--- src/rtl/sync_fifo_param_if.sv ---
`default_nettype none
// ---------------------------------------------------------------------------
// Module   : sync_fifo_param_if
// Brief    : Write/read/status bundle shared by a FIFO and its datapath neighbours.
// Revision : 1.0
// ---------------------------------------------------------------------------
interface sync_fifo_param_if #(
    parameter int DW    = 16,
    parameter int DEPTH = 8
);
    localparam int CW = $clog2(DEPTH + 1);

    logic          flush;
    logic          wr_en;
    logic [DW-1:0] din;
    logic          rd_en;
    logic [DW-1:0] dout;
    logic          dout_vld;
    logic          full;
    logic          empty;
    logic          almost_full;
    logic          almost_empty;
    logic [CW-1:0] fifo_cnt;
    logic          overflow;
    logic          underflow;

    modport master (
        output flush, wr_en, din, rd_en,
        input  dout, dout_vld, full, empty, almost_full, almost_empty,
        input  fifo_cnt, overflow, underflow
    );

    modport slave (
        input  flush, wr_en, din, rd_en,
        output dout, dout_vld, full, empty, almost_full, almost_empty,
        output fifo_cnt, overflow, underflow
    );
endinterface
`default_nettype wire

--- src/rtl/sync_fifo_param.sv ---
`default_nettype none
// ---------------------------------------------------------------------------
// Module   : sync_fifo_param
// Brief    : Single-clock FIFO, any depth >= 2, standard or FWFT read, thresholds.
// Revision : 1.0
// ---------------------------------------------------------------------------
module sync_fifo_param #(
    parameter int DW     = 16,
    parameter int DEPTH  = 8,
    parameter int FWFT   = 0,
    parameter int AF_LVL = DEPTH - 1,
    parameter int AE_LVL = 1
) (
    input  wire logic           clk,
    input  wire logic           rst_n,
    sync_fifo_param_if.slave    bus
);
    localparam int AW = ($clog2(DEPTH) > 1) ? $clog2(DEPTH) : 1;
    localparam int CW = $clog2(DEPTH + 1);
    localparam logic [AW-1:0] c_LAST_PTR = AW'(DEPTH - 1);

    logic [DW-1:0] r_mem [DEPTH];
    logic [AW-1:0] r_wr_ptr;
    logic [AW-1:0] r_rd_ptr;
    logic [CW-1:0] r_cnt;
    logic          r_overflow;
    logic          r_underflow;

    logic          w_full;
    logic          w_empty;
    logic          w_rd_ok;
    logic          w_wr_ok;
    logic [DW-1:0] w_head;

    assign w_full  = (r_cnt == CW'(DEPTH));
    assign w_empty = (r_cnt == '0);
    assign w_rd_ok = bus.rd_en & ~w_empty & ~bus.flush;
    // A full FIFO still accepts a write when a read frees a slot on the same edge.
    assign w_wr_ok = bus.wr_en & ~bus.flush & (~w_full | w_rd_ok);
    assign w_head  = r_mem[r_rd_ptr];

    always_ff @(posedge clk) begin
        if (w_wr_ok) begin
            r_mem[r_wr_ptr] <= bus.din;
        end
    end

    always_ff @(posedge clk or negedge rst_n) begin
        if (!rst_n) begin
            r_wr_ptr    <= '0;
            r_rd_ptr    <= '0;
            r_cnt       <= '0;
            r_overflow  <= 1'b0;
            r_underflow <= 1'b0;
        end else if (bus.flush) begin
            r_wr_ptr    <= '0;
            r_rd_ptr    <= '0;
            r_cnt       <= '0;
            r_overflow  <= 1'b0;
            r_underflow <= 1'b0;
        end else begin
            if (w_wr_ok) begin
                r_wr_ptr <= (r_wr_ptr == c_LAST_PTR) ? '0 : r_wr_ptr + AW'(1);
            end
            if (w_rd_ok) begin
                r_rd_ptr <= (r_rd_ptr == c_LAST_PTR) ? '0 : r_rd_ptr + AW'(1);
            end
            case ({w_wr_ok, w_rd_ok})
                2'b10:   r_cnt <= r_cnt + CW'(1);
                2'b01:   r_cnt <= r_cnt - CW'(1);
                default: r_cnt <= r_cnt;
            endcase
            if (bus.wr_en && !w_wr_ok) begin
                r_overflow <= 1'b1;
            end
            if (bus.rd_en && !w_rd_ok) begin
                r_underflow <= 1'b1;
            end
        end
    end

    generate
        if (FWFT != 0) begin : g_fwft
            // Head is zeroed while empty so reset and flush present a clean bus.
            assign bus.dout     = w_empty ? '0 : w_head;
            assign bus.dout_vld = ~w_empty;
        end else begin : g_std
            logic [DW-1:0] r_dout;
            logic          r_dout_vld;

            always_ff @(posedge clk or negedge rst_n) begin
                if (!rst_n) begin
                    r_dout     <= '0;
                    r_dout_vld <= 1'b0;
                end else if (bus.flush) begin
                    r_dout     <= '0;
                    r_dout_vld <= 1'b0;
                end else if (w_rd_ok) begin
                    r_dout     <= w_head;
                    r_dout_vld <= 1'b1;
                end else begin
                    r_dout_vld <= 1'b0;
                end
            end

            assign bus.dout     = r_dout;
            assign bus.dout_vld = r_dout_vld;
        end
    endgenerate

    assign bus.full         = w_full;
    assign bus.empty        = w_empty;
    assign bus.almost_full  = (r_cnt >= CW'(AF_LVL));
    assign bus.almost_empty = (r_cnt <= CW'(AE_LVL));
    assign bus.fifo_cnt     = r_cnt;
    assign bus.overflow     = r_overflow;
    assign bus.underflow    = r_underflow;

endmodule
`default_nettype wire
--- src/flat_wrapper.sv ---
// flat-port wrapper written by rule: the top's interface ports become plain ports
module sync_fifo_param_flat 
#(
    parameter int DW     = 16,
    parameter int DEPTH  = 8,
    parameter int FWFT   = 0,
    parameter int AF_LVL = DEPTH - 1,
    parameter int AE_LVL = 1
)
  (clk, rst_n, bus_flush, bus_wr_en, bus_din, bus_rd_en, bus_dout, bus_dout_vld, bus_full, bus_empty, bus_almost_full, bus_almost_empty, bus_fifo_cnt, bus_overflow, bus_underflow);
  sync_fifo_param_if #(.DW(DW), .DEPTH(DEPTH)) bus_i ();
  input  wire logic clk;
  input  wire logic rst_n;
  input wire logic [$bits(bus_i.flush)-1:0] bus_flush;
  input wire logic [$bits(bus_i.wr_en)-1:0] bus_wr_en;
  input wire logic [$bits(bus_i.din)-1:0] bus_din;
  input wire logic [$bits(bus_i.rd_en)-1:0] bus_rd_en;
  output wire logic [$bits(bus_i.dout)-1:0] bus_dout;
  output wire logic [$bits(bus_i.dout_vld)-1:0] bus_dout_vld;
  output wire logic [$bits(bus_i.full)-1:0] bus_full;
  output wire logic [$bits(bus_i.empty)-1:0] bus_empty;
  output wire logic [$bits(bus_i.almost_full)-1:0] bus_almost_full;
  output wire logic [$bits(bus_i.almost_empty)-1:0] bus_almost_empty;
  output wire logic [$bits(bus_i.fifo_cnt)-1:0] bus_fifo_cnt;
  output wire logic [$bits(bus_i.overflow)-1:0] bus_overflow;
  output wire logic [$bits(bus_i.underflow)-1:0] bus_underflow;
  assign bus_i.flush = bus_flush;
  assign bus_i.wr_en = bus_wr_en;
  assign bus_i.din = bus_din;
  assign bus_i.rd_en = bus_rd_en;
  assign bus_dout = bus_i.dout;
  assign bus_dout_vld = bus_i.dout_vld;
  assign bus_full = bus_i.full;
  assign bus_empty = bus_i.empty;
  assign bus_almost_full = bus_i.almost_full;
  assign bus_almost_empty = bus_i.almost_empty;
  assign bus_fifo_cnt = bus_i.fifo_cnt;
  assign bus_overflow = bus_i.overflow;
  assign bus_underflow = bus_i.underflow;
  sync_fifo_param #(.DW(DW), .DEPTH(DEPTH), .FWFT(FWFT), .AF_LVL(AF_LVL), .AE_LVL(AE_LVL)) u_core (.clk(clk), .rst_n(rst_n), .bus(bus_i));
endmodule
--- config.mk ---
export PLATFORM = ihp-sg13g2
export DESIGN_NAME = sync_fifo_param_flat
export DESIGN_NICKNAME = d
export VERILOG_FILES = /design/src/rtl/sync_fifo_param_if.sv /design/src/rtl/sync_fifo_param.sv /design/src/flat_wrapper.sv
export SDC_FILE = /design/constraint.sdc
export NUM_CORES = 1
export LEC_CHECK = 0
export ABC_AREA = 1
export BUFFER_PORTS_ARGS = -buffer_cell sg13g2_buf_2
export CORE_MARGIN = 24
export CORE_UTILIZATION = 50
export DETAILED_ROUTE_END_ITERATION = 12
export GPL_TIMING_DRIVEN = 0
export PLACE_DENSITY = 0.7
export SYNTH_ARGS = -nofsm -noshare
export SYNTH_HDL_FRONTEND = slang
export SYNTH_SLANG_ARGS = --single-unit
--- constraint.sdc ---
create_clock -name clk -period 1 [get_ports clk]
set_input_delay 0.05 -clock clk [delete_from_list [all_inputs] [get_ports clk]]
set_output_delay 0.05 -clock clk [all_outputs]
set_load 0.05 [all_outputs]
==> impl_metrics.json, run 1 <==
{
  "setup_viol": 160,
  "violations": "max-fanout violations, negative setup slack",
  "place_area_um2": 15200,
  "synthToLayoutAreaGrowth_pct": 55.4,
  "fanout_violations": 1,
  "taps": 0,
  "grt_max_degree": 17,
  "fin_cells": 1192,
  "hold_viol": 0,
  "dr.pass1.iters": 5,
  "wl_metal2_um": 20000,
  "period_minus_slack_ns": 1.36,
  "seqPwrFrac": 0.484,
  "layout-drive-gt1-share": 0.315,
  "slowest_delay_ns": 0.19,
  "grt_pass1_wl_um": 55700,
  "fin_ws_ns": -0.359,
  "dp_cells": 1034,
  "startpoint": "u_core.bus.fifo_cnt[3]$_DFFE_PN0P_",
  "rows": 42,
  "nets": 1211,
  "path_common_cell": "buf_16",
  "slowest_stage": "dfrbpq_2",
  "synth_ff_type": "dfrbpq_1",
  "rsz0062_at_grt": "yes",
  "grt_antenna_before_repair": 0,
  "routed-wl-metal3_um": 17700,
  "synth_area_leaders": "dfrbpq_1, o21ai_1, nand2_1, a21oi_1, inv_1",
  "final_antenna_net_count": 0,
  "maxSlewViolCount": 0,
  "grt_pass1_vias": 7283,
  "wl_metal4_um": 5460,
  "p_int_mw": 16.2,
  "fin_util": 0.805,
  "holdCritPathClass": "in -> reg",
  "outcome": "finished with violations",
  "first_iter_violations": 822,
  "startpoint_type": "flop",
  "dr_total_vias": 7930,
  "fin_setup_tns_ns": -40.90,
  "powerDensity_nw_per_um2": 1010,
  "finClkSkew_ns": 0.00899,
  "synth_cells": 806,
  "h-tree-depth": 5,
  "cts-buffers-inserted": 49,
  "criticalPathCategory": "reg -> reg",
  "yosys.area.top_type_share": 0.571,
  "cts_tree": "done",
  "net-switching-power_mw": 4.91,
  "ioPinCount": 48,
  "die_h_um": 212,
  "place.gp.congestion": 0.545,
  "routed_wl_um": 43300,
  "clk_latency_ns": 0.38,
  "via_per_inst": 6.65,
  "vdd_drop_max_v": 0.0172,
  "final.fill_count": 835,
  "cp-end-kind": "flop",
  "yosys.area.top_type": "dfrbpq_1",
  "synth-seq-area-share": 0.571,
  "top_layer_used": "Metal5",
  "worst_ep_arrival_time_ns": 1.58,
  "clkTransAtPathRegs_ns": 0.03,
  "crit_fanout": 8,
  "cp_data_required_time_ns": 1.22,
  "diodes": 0,
  "start_util": 0.518,
  "netSwitchingFraction": 0.232,
  "ys_warn_count": 1,
  "route.detailed.drc": 0,
  "core_um2": 26000,
  "fin_area_um2": 20900,
  "post-route-period-util": 1.36,
  "grt_overflow": 0,
  "max_freq_mhz": 736,
  "yosysUniqueCellTypes": 26,
  "clkPwrFrac": 0.333,
  "die_area_um2": 45000,
  "min_from": "bus_din[6]",
  "io_buffers": 47,
  "clock_sinks": 157,
  "wl_per_cell_um": 36.3,
  "slew_headroom": 0.882,
  "ys_ff_latch": 157,
  "hpwl_um": 23100,
  "r2r_start": "u_core.bus.fifo_cnt[3]$_DFFE_PN0P_",
  "ctsLongestPathBuffers": 3,
  "worstMarginPinSlew_ns": 0.295,
  "grt_usage": 0.111,
  "die_x_um": 212,
  "netlist_area_um2": 13500,
  "power_frac_comb": 0.183,
  "cts-root-buf": "buf_8",
  "p_leak_nw": 560,
  "drv_cap": 0,
  "path_cells": "inv_4 > nor2_2 > nand3b_1 > nand3_1 > buf_4 > nor2b_2 > buf_2 > nand2_2 > buf_8 > buf_16 > buf_16 > o21ai_1",
  "dp_slack_ns": -0.858,
  "syn_avg_cell_area_um2": 16.7
}
-- path summary, 6_finish.rpt --
| kind | to | slack, ns | cells after the start |
|---|---|---|---|
| worst min-delay path | u_core.r_mem[1][6]$_DFFE_PP_ | 0.01 | 3 |
| max in group asynchronous | u_core.bus.dout[13]$_DFFE_PN0P_ | 0.61 | 3 |
| min in group asynchronous | u_core.r_wr_ptr[1]$_DFFE_PN0P_ | 0.06 | 2 |
| worst max register to register | u_core.r_mem[5][14]$_DFFE_PP_ | -0.36 | 12 |
| worst min register to register | u_core.r_mem[0][9]$_DFFE_PP_ | 0.29 | 2 |
| worst max-delay path | u_core.r_mem[5][14]$_DFFE_PP_ | -0.36 | 12 |
-- cells in the final DEF (no fill, tap or decap) --
cell / n
dfrbpq_1: 150
inv_2: 6
o21ai_1: 184
a21oi_2: 18
a22oi_1: 10
inv_8: 3
nor3_2: 1
inv_1: 58
nand2b_1: 34
nor2_1: 15
inv_4: 1
buf_2: 61
nor2b_2: 10
dlygate4sd3_1: 7
nand3_1: 31
a21oi_1: 26
nand2_2: 93
nand4_1: 1
buf_16: 72
and2_1: 1
nand3b_1: 10
nand2_1: 73
mux2_1: 16
tiehi: 128
buf_8: 90
nor2b_1: 8
nor2_2: 5
nand2b_2: 1
dfrbpq_2: 7
buf_4: 7
buf_1: 65
-- cells in the mapped netlist, types with 10 or more instances --
library cell	count
dfrbpq_1	157
a22oi_1	10
a21oi_1	44
nand3_1	31
nand3b_1	10
buf_2	13
buf_4	17
inv_1	62
nand2b_1	35
mux2_1	16
nor2b_1	16
nand2_1	144
buf_1	12
nand2_2	22
o21ai_1	184
nor2_1	17
-- power groups by stage --
stage,Sequential (mW),Clock [mW],Combinational (mW)
after floorplan,10.3,0,1.55
after global placement,10.2,0,2.46
after detailed placement,10.2,0,2.59
after CTS,10.1,6.92,3.35
after global routing,10.3,7.32,4.09
final,10.2,7.04,3.88
-- metrics by stage --
stage	hold slack (ns)	total power, mW
after floorplan	0.103	11.9
after global placement	0.188	12.6
after detailed placement	0.189	12.8
after CTS	-0.0241	20.4
after global routing	0.0189	21.7
final	0.0107	21.1
-- what timing repair did --
item | in CTS | in global routing
setup buffers | 85 | 29
hold buffers | 6 | 1
setup endpoints to repair | 157 | 158
endpoints found under the hold margin | 10 | 4
pin swaps | 51 | 39
resized for setup | 342 | 90
-- cells by family (layout without fill, tap and decap cells) --
logic type / count (synthesis) / after routing / synth area share
and+or+nand+nor: 283 / 283 / 0.176
AOI/OAI and AO/OA: 238 / 238 / 0.162
DFF: 157 / 157 / 0.571
buffers and inverters: 111 / 370 / 0.0691
muxes: 16 / 16 / 0.0216
other: 1 / 128 / 0.000539
-- registers in the layout, summed over array words and instances (netlist names) --
register / cells
u_core.bus.overflow: 1
u_core.r_mem: 128
u_core.bus.dout: 16
u_core.bus.dout_vld: 1
u_core.r_rd_ptr: 3
u_core.bus.fifo_cnt: 4
u_core.r_wr_ptr: 3
u_core.bus.underflow: 1
-- worst max-delay path, delay by kind of cell (launching register included) --
family | cells | cell delay [ns]
compound gates | 1 | 0.13
buf+inv | 6 | 0.52
flops | 1 | 0.19
simple gates | 5 | 0.35
-- final cells by class --
type / instances / area (um2) / area share
flip-flops and latches: 157 / 7700 / 0.368
clock inverters: 3 / 16.3 / 0.000780
clock buffers: 50 / 1510 / 0.0722
tie cells: 128 / 929 / 0.0444
plain buffers: 38 / 1140 / 0.0546
multi-input cells: 537 / 5240 / 0.250
inverters: 65 / 408 / 0.0195
repair buffers: 214 / 3980 / 0.190
-- metal layers --
layer   global-route usage  vias up
Metal1                   -     3469
Metal2               0.278     3753
Metal3               0.169      684
Metal4              0.0100       24
Metal5                   0        -
(Power assumes the default switching activity.)
==> inputs of run 2 (changes only) <==
Settings changed: CORE_UTILIZATION 50 to 40, PLACE_DENSITY 0.7 to 0.57, REMOVE_ABC_BUFFERS from default to 1.
==> run 2 against run 1 <==
Effect of this change: the flow still finishes with violations (max-fanout violations, negative setup slack); critical path depth shrank 1; die area rose by 19%; global-route usage down 3.3 points; setup slack got worse by 0.028 ns; first-iteration DRC count is 52% lower; power down 2.5%; cell area shrank 1.6%; clock skew increased by 0.0078 ns; sequential power about the same; critical endpoint is now u_core.r_mem[0][2]$_DFFE_PP_.
==> impl_metrics.json, run 2 (same netlist as run 1, synthesis figures left out) <==
{
  "outcome": "finished with violations",
  "violations": "max-fanout violations, negative setup slack",
  "rsz0062_at_grt": "yes",
  "setup_viol": 155,
  "wl_metal2_um": 17900,
  "rows": 47,
  "hpwl_um": 20500,
  "maxSlewViolCount": 0,
  "clock_sinks": 157,
  "fin_util": 0.632,
  "multi_input_area_um2": 5130,
  "seq_area_um2": 7700,
  "cp_data_required_time_ns": 1.22,
  "startpoint_type": "flop",
  "ctsLongestPathBuffers": 3,
  "dp_slack_ns": -0.991,
  "nets": 1196,
  "routed_wl_um": 33700,
  "die_h_um": 231,
  "hold_viol": 0,
  "ioPinCount": 48,
  "diodes": 0,
  "h-tree-depth": 5,
  "grt_pass1_wl_um": 48000,
  "drv_cap": 0,
  "fin_setup_tns_ns": -39.77,
  "taps": 0,
  "grt_overflow": 0,
  "clk_latency_ns": 0.38,
  "layout_commonest_cell": "o21ai_1",
  "worst_ep_arrival_time_ns": 1.61,
  "largest_reg_flops": 128,
  "p_leak_nw": 953,
  "holdCritPathClass": "in -> reg",
  "grt_usage": 0.0783,
  "vdd_drop_max_v": 0.0221,
  "final_antenna_net_count": 0,
  "regMostFlops": "u_core.r_mem",
  "final_cell_mix": "o21ai_1, dfrbpq_1, tiehi",
  "worstMarginPinSlew_ns": 0.315,
  "slew_headroom": 0.874,
  "criticalPathCategory": "reg -> reg",
  "wl_metal4_um": 1730,
  "first_iter_violations": 397,
  "io_buffers": 47,
  "grt_pass1_vias": 6749,
  "crit_fanout": 6,
  "clkTransAtPathRegs_ns": 0.03,
  "die_x_um": 231,
  "period_minus_slack_ns": 1.39,
  "core_um2": 32600,
  "cts-root-buf": "buf_8",
  "finClkSkew_ns": 0.0168,
  "route.detailed.drc": 0,
  "wl_per_cell_um": 28.7,
  "cp-end-kind": "flop",
  "grt_antenna_before_repair": 0,
  "cts-buffers-inserted": 49,
  "synthToLayoutAreaGrowth_pct": 52.9,
  "routed-wl-metal3_um": 14100,
  "dr.pass1.iters": 4,
  "fin_ws_ns": -0.387,
  "layout-drive-gt1-share": 0.273,
  "powerDensity_nw_per_um2": 1000,
  "place.gp.congestion": 0.509,
  "start_util": 0.413,
  "final.fill_count": 1557,
  "grt_max_degree": 17,
  "cts_tree": "done",
  "die_area_um2": 53600,
  "via_per_inst": 5.87,
  "hold_ws_ns": 0.00402,
  "max_freq_mhz": 721,
  "dr_total_vias": 6907,
  "post-route-period-util": 1.39,
  "fanout_violations": 1
}
-- run 2: changes by cell type in the layout (fill, tap and decap cells not counted), moves of 3 or more --
cell	previous run	this run
buf_4	7	2
buf_1	65	56
dlygate4sd3_1	7	23
buf_8	90	76
inv_2	6	3
buf_2	61	57
nand2_2	93	66
nand2_1	73	100
-- run 2: stage by stage --
stage,instances,cell area (um2),power [mW]
floorplan,887,13800,11.8
global placement,934,14200,12.5
detailed placement,1016,14800,12.6
CTS,1156,19600,20.2
global route,1176,20600,21.3
finish,1176,20600,20.6
-- run 2: final cells by class --
type	instances	area share
clock inverter	3	0.000793
inverter	65	0.0206
tie	128	0.0451
multi-input combinational	537	0.249
clock buffer	49	0.0731
timing repair buffer	237	0.237
sequential	157	0.374
-- run 2: per-layer routing --
layer | vias up | part of all wire | global-route usage
Metal4 | 0 | 0.051 | 0.00265
Metal3 | 221 | 0.42 | 0.127
Metal5 | - | 0 | 0
Metal2 | 3255 | 0.53 | 0.190
Metal1 | 3431 | - | -
-- run 2: path summary, 6_finish.rpt --
path | start | end | slack [ns] | depth (start not counted)
setup / recovery | u_core.bus.fifo_cnt[3]$_DFFE_PN0P_ | u_core.r_mem[0][2]$_DFFE_PP_ | -0.39 | 11
hold / removal | bus_din[5] | u_core.r_mem[3][5]$_DFFE_PP_ | 0.004 | 3
setup reg to reg | u_core.bus.fifo_cnt[3]$_DFFE_PN0P_ | u_core.r_mem[0][2]$_DFFE_PP_ | -0.39 | 11
hold reg to reg | u_core.r_mem[3][4]$_DFFE_PP_ | u_core.r_mem[3][4]$_DFFE_PP_ | 0.28 | 2
max in group asynchronous | rst_n | u_core.bus.dout[6]$_DFFE_PN0P_ | 0.18 | 4
min in group asynchronous | rst_n | u_core.bus.dout_vld$_DFF_PN0_ | 0.22 | 2
-- run 2: power by group --
group	total (mW)	switching (mW)	internal, mW
logic	3.52	1.87	1.65
clock network	6.95	2.20	4.75
registers	10.2	0.369	9.79
total	20.6	4.43	16.2
-- run 2: timing repair --
| item | in CTS | in global routing |
|---|---|---|
| gates resized for setup | 299 | 106 |
| setup buffers | 82 | 34 |
| endpoints found under the hold margin | 75 | 2 |
| setup endpoints to repair | 156 | 159 |
| pin swaps | 20 | 31 |
| hold buffers | 22 | 1 |
-- run 2: worst max-delay path, cell delays in order (launching register included) --
cell and delay [ns]:
dfrbpq_2 0.19, inv_4 0.03, nor2_2 0.03, nand3b_1 0.07, nand3_1 0.19, nor2_2 0.13, buf_2 0.13, nand2_2 0.08
buf_8 0.10, buf_16 0.08, buf_16 0.07, o21ai_1 0.12
==> inputs of run 3 (changes only) <==
Settings changed: CORE_UTILIZATION 40 to 25, PLACE_DENSITY 0.57 to 0.38, RECOVER_POWER from default to 100.
==> run 3 against run 2 <==
Effect of this change: the flow still finishes with violations (max-fanout violations, negative setup slack); first-iteration DRC count fell by 31%; sequential share of layout area barely moved; sequential cell count unchanged; critical path type unchanged; largest power group unchanged.
==> impl_metrics.json, run 3 (same netlist as run 1, synthesis figures left out) <==
{
  "outcome": "finished with violations",
  "violations": "max-fanout violations, negative setup slack",
  "p_leak_nw": 2160,
  "via_per_inst": 5.41,
  "slowest_delay_ns": 0.19,
  "wl_per_cell_um": 30.0,
  "fin_ws_ns": -0.233,
  "ioPinCount": 48,
  "cts_tree": "done",
  "taps": 0,
  "grt_pass1_vias": 6754,
  "maxSlewViolCount": 0,
  "grt_usage": 0.0595,
  "final_cell_mix": "o21ai_1, dfrbpq_1, tiehi",
  "max_freq_mhz": 811,
  "grt_pass1_wl_um": 51100,
  "ctsLongestPathBuffers": 3,
  "drv_cap": 0,
  "finClkSkew_ns": 0.00555,
  "hold_viol": 0,
  "slew_headroom": 0.849,
  "grt_overflow": 0,
  "die_x_um": 280,
  "cp_top_family": "simple AND/OR/NAND/NOR gates",
  "grt_max_degree": 17,
  "nets": 1190,
  "cts-buffers-inserted": 49,
  "worst_ep_arrival_time_ns": 1.49,
  "cp-end-kind": "flop",
  "p_int_mw": 16.1,
  "clkTransAtPathRegs_ns": 0.03,
  "criticalPathCategory": "reg -> reg",
  "worstMarginPinSlew_ns": 0.379,
  "r2r_setup_slack_ns": -0.23,
  "final_antenna_net_count": 0,
  "slowest_stage": "dfrbpq_2",
  "regMostFlops": "u_core.r_mem",
  "die_h_um": 280,
  "rsz0062_at_grt": "yes",
  "layout-drive-gt1-share": 0.287,
  "final.fill_count": 3312,
  "cp_data_required_time_ns": 1.25,
  "startpoint_type": "flop",
  "clock_sinks": 157,
  "power_frac_comb": 0.168,
  "hpwl_um": 24100,
  "seqPwrFrac": 0.492,
  "multi_input_area_um2": 5220,
  "first_iter_violations": 273,
  "io_buffers": 47,
  "core_um2": 52600,
  "powerDensity_nw_per_um2": 998,
  "setup_viol": 155,
  "rows": 60,
  "vdd_drop_max_v": 0.0172,
  "grt_antenna_before_repair": 0,
  "routed_wl_um": 35100,
  "clk_latency_ns": 0.37,
  "largest_reg_flops": 128,
  "fanout_violations": 1,
  "route.detailed.drc": 0,
  "seq_area_um2": 7700,
  "cts-root-buf": "buf_8",
  "period_minus_slack_ns": 1.23,
  "synthToLayoutAreaGrowth_pct": 53.0,
  "netSwitchingFraction": 0.215,
  "clkPwrFrac": 0.339,
  "dr.pass1.iters": 4,
  "holdCritPathClass": "in -> reg",
  "die_area_um2": 78400,
  "fin_setup_tns_ns": -25.93,
  "path_cells": "buf_1 > nor2_1 > nand3_1 > nand3_1 > buf_2 > buf_8 > nand2_2 > o21ai_1 > nand2_1 > nand2_1 > nor2_1",
  "place.gp.congestion": 0.479,
  "diodes": 0,
  "crit_fanout": 8,
  "layout_commonest_cell": "o21ai_1",
  "critPathBufInv": 3,
  "net-switching-power_mw": 4.43,
  "h-tree-depth": 5,
  "dp_slack_ns": -1.33,
  "dr_total_vias": 6324,
  "post-route-period-util": 1.23,
  "start_util": 0.256
}
## run 3: changes by cell type in the layout (fill, tap and decap cells not counted), sizes merged
cell         delta
dlygate4sd3     -9
buf             +3
## run 3: layer usage
layer | vias to the layer above | track usage | routed length [um]
Metal1 | 3432 | - | -
Metal2 | 2862 | 0.142 | 19000
Metal3 | 30 | 0.100 | 15900
Metal4 | 0 | 0 | 200
Metal5 | - | 0 | 0
## run 3: area by class of cell
| type | count | share of cell area |
|---|---|---|
| clock buffers | 49 | 0.0730 |
| clock inverters | 3 | 0.000793 |
| inverters | 65 | 0.0207 |
| multi-input cells | 537 | 0.253 |
| flip-flops and latches | 157 | 0.374 |
| tie cells | 128 | 0.0451 |
| repair buffers | 231 | 0.233 |
## run 3: timing repair
item                                    CTS  global route
endpoints found under the setup margin  157           158
setup buffers                            87            17
pin swaps                                36            31
hold buffers                             14             0
endpoints found under the hold margin    51             0
resized for setup                       385            48
## run 3: power by group through the flow
stage	registers [mW]	clock network, mW	logic, mW
final	10.1	6.98	3.46
after detailed placement	10.2	0	2.55
after global placement	10.2	0	2.43
after floorplan	10.3	0	1.43
after global routing	10.2	7.39	3.79
after CTS	10.1	7.09	3.40
## run 3: final timing paths
| path | cells past startpoint | end | start |
|---|---|---|---|
| worst max-delay path | 11 | u_core.bus.fifo_cnt[2]$_DFFE_PN0P_ | u_core.bus.fifo_cnt[2]$_DFFE_PN0P_ |
| worst min-delay path | 3 | u_core.r_mem[5][14]$_DFFE_PP_ | bus_din[14] |
| worst max register to register | 11 | u_core.bus.fifo_cnt[2]$_DFFE_PN0P_ | u_core.bus.fifo_cnt[2]$_DFFE_PN0P_ |
| worst min register to register | 2 | u_core.r_mem[2][1]$_DFFE_PP_ | u_core.r_mem[2][1]$_DFFE_PP_ |
| max in group asynchronous | 3 | u_core.bus.dout[1]$_DFFE_PN0P_ | rst_n |
| min in group asynchronous | 2 | u_core.bus.underflow$_DFFE_PN0P_ | rst_n |
## run 3: through the flow
stage / power (mW) / cells / utilization / hold slack, ns / instance area, um2
3_3_place_gp: 12.6 / 934 / 0.271 / 0.189 / 14200
5_1_grt: 21.4 / 1170 / 0.392 / 0.0106 / 20600
4_1_cts: 20.6 / 1160 / 0.385 / 0.000156 / 20200
2_1_floorplan: 11.8 / 887 / - / 0.103 / 13800
6_report: 20.6 / 1170 / 0.392 / 0.0124 / 20600
3_5_place_dp: 12.7 / 1015 / 0.282 / 0.187 / 14800
## run 3: worst min-delay path, stage by stage
cell	delay, ns
buf_2	0.06
inv_1	0.14
o21ai_1	0.10
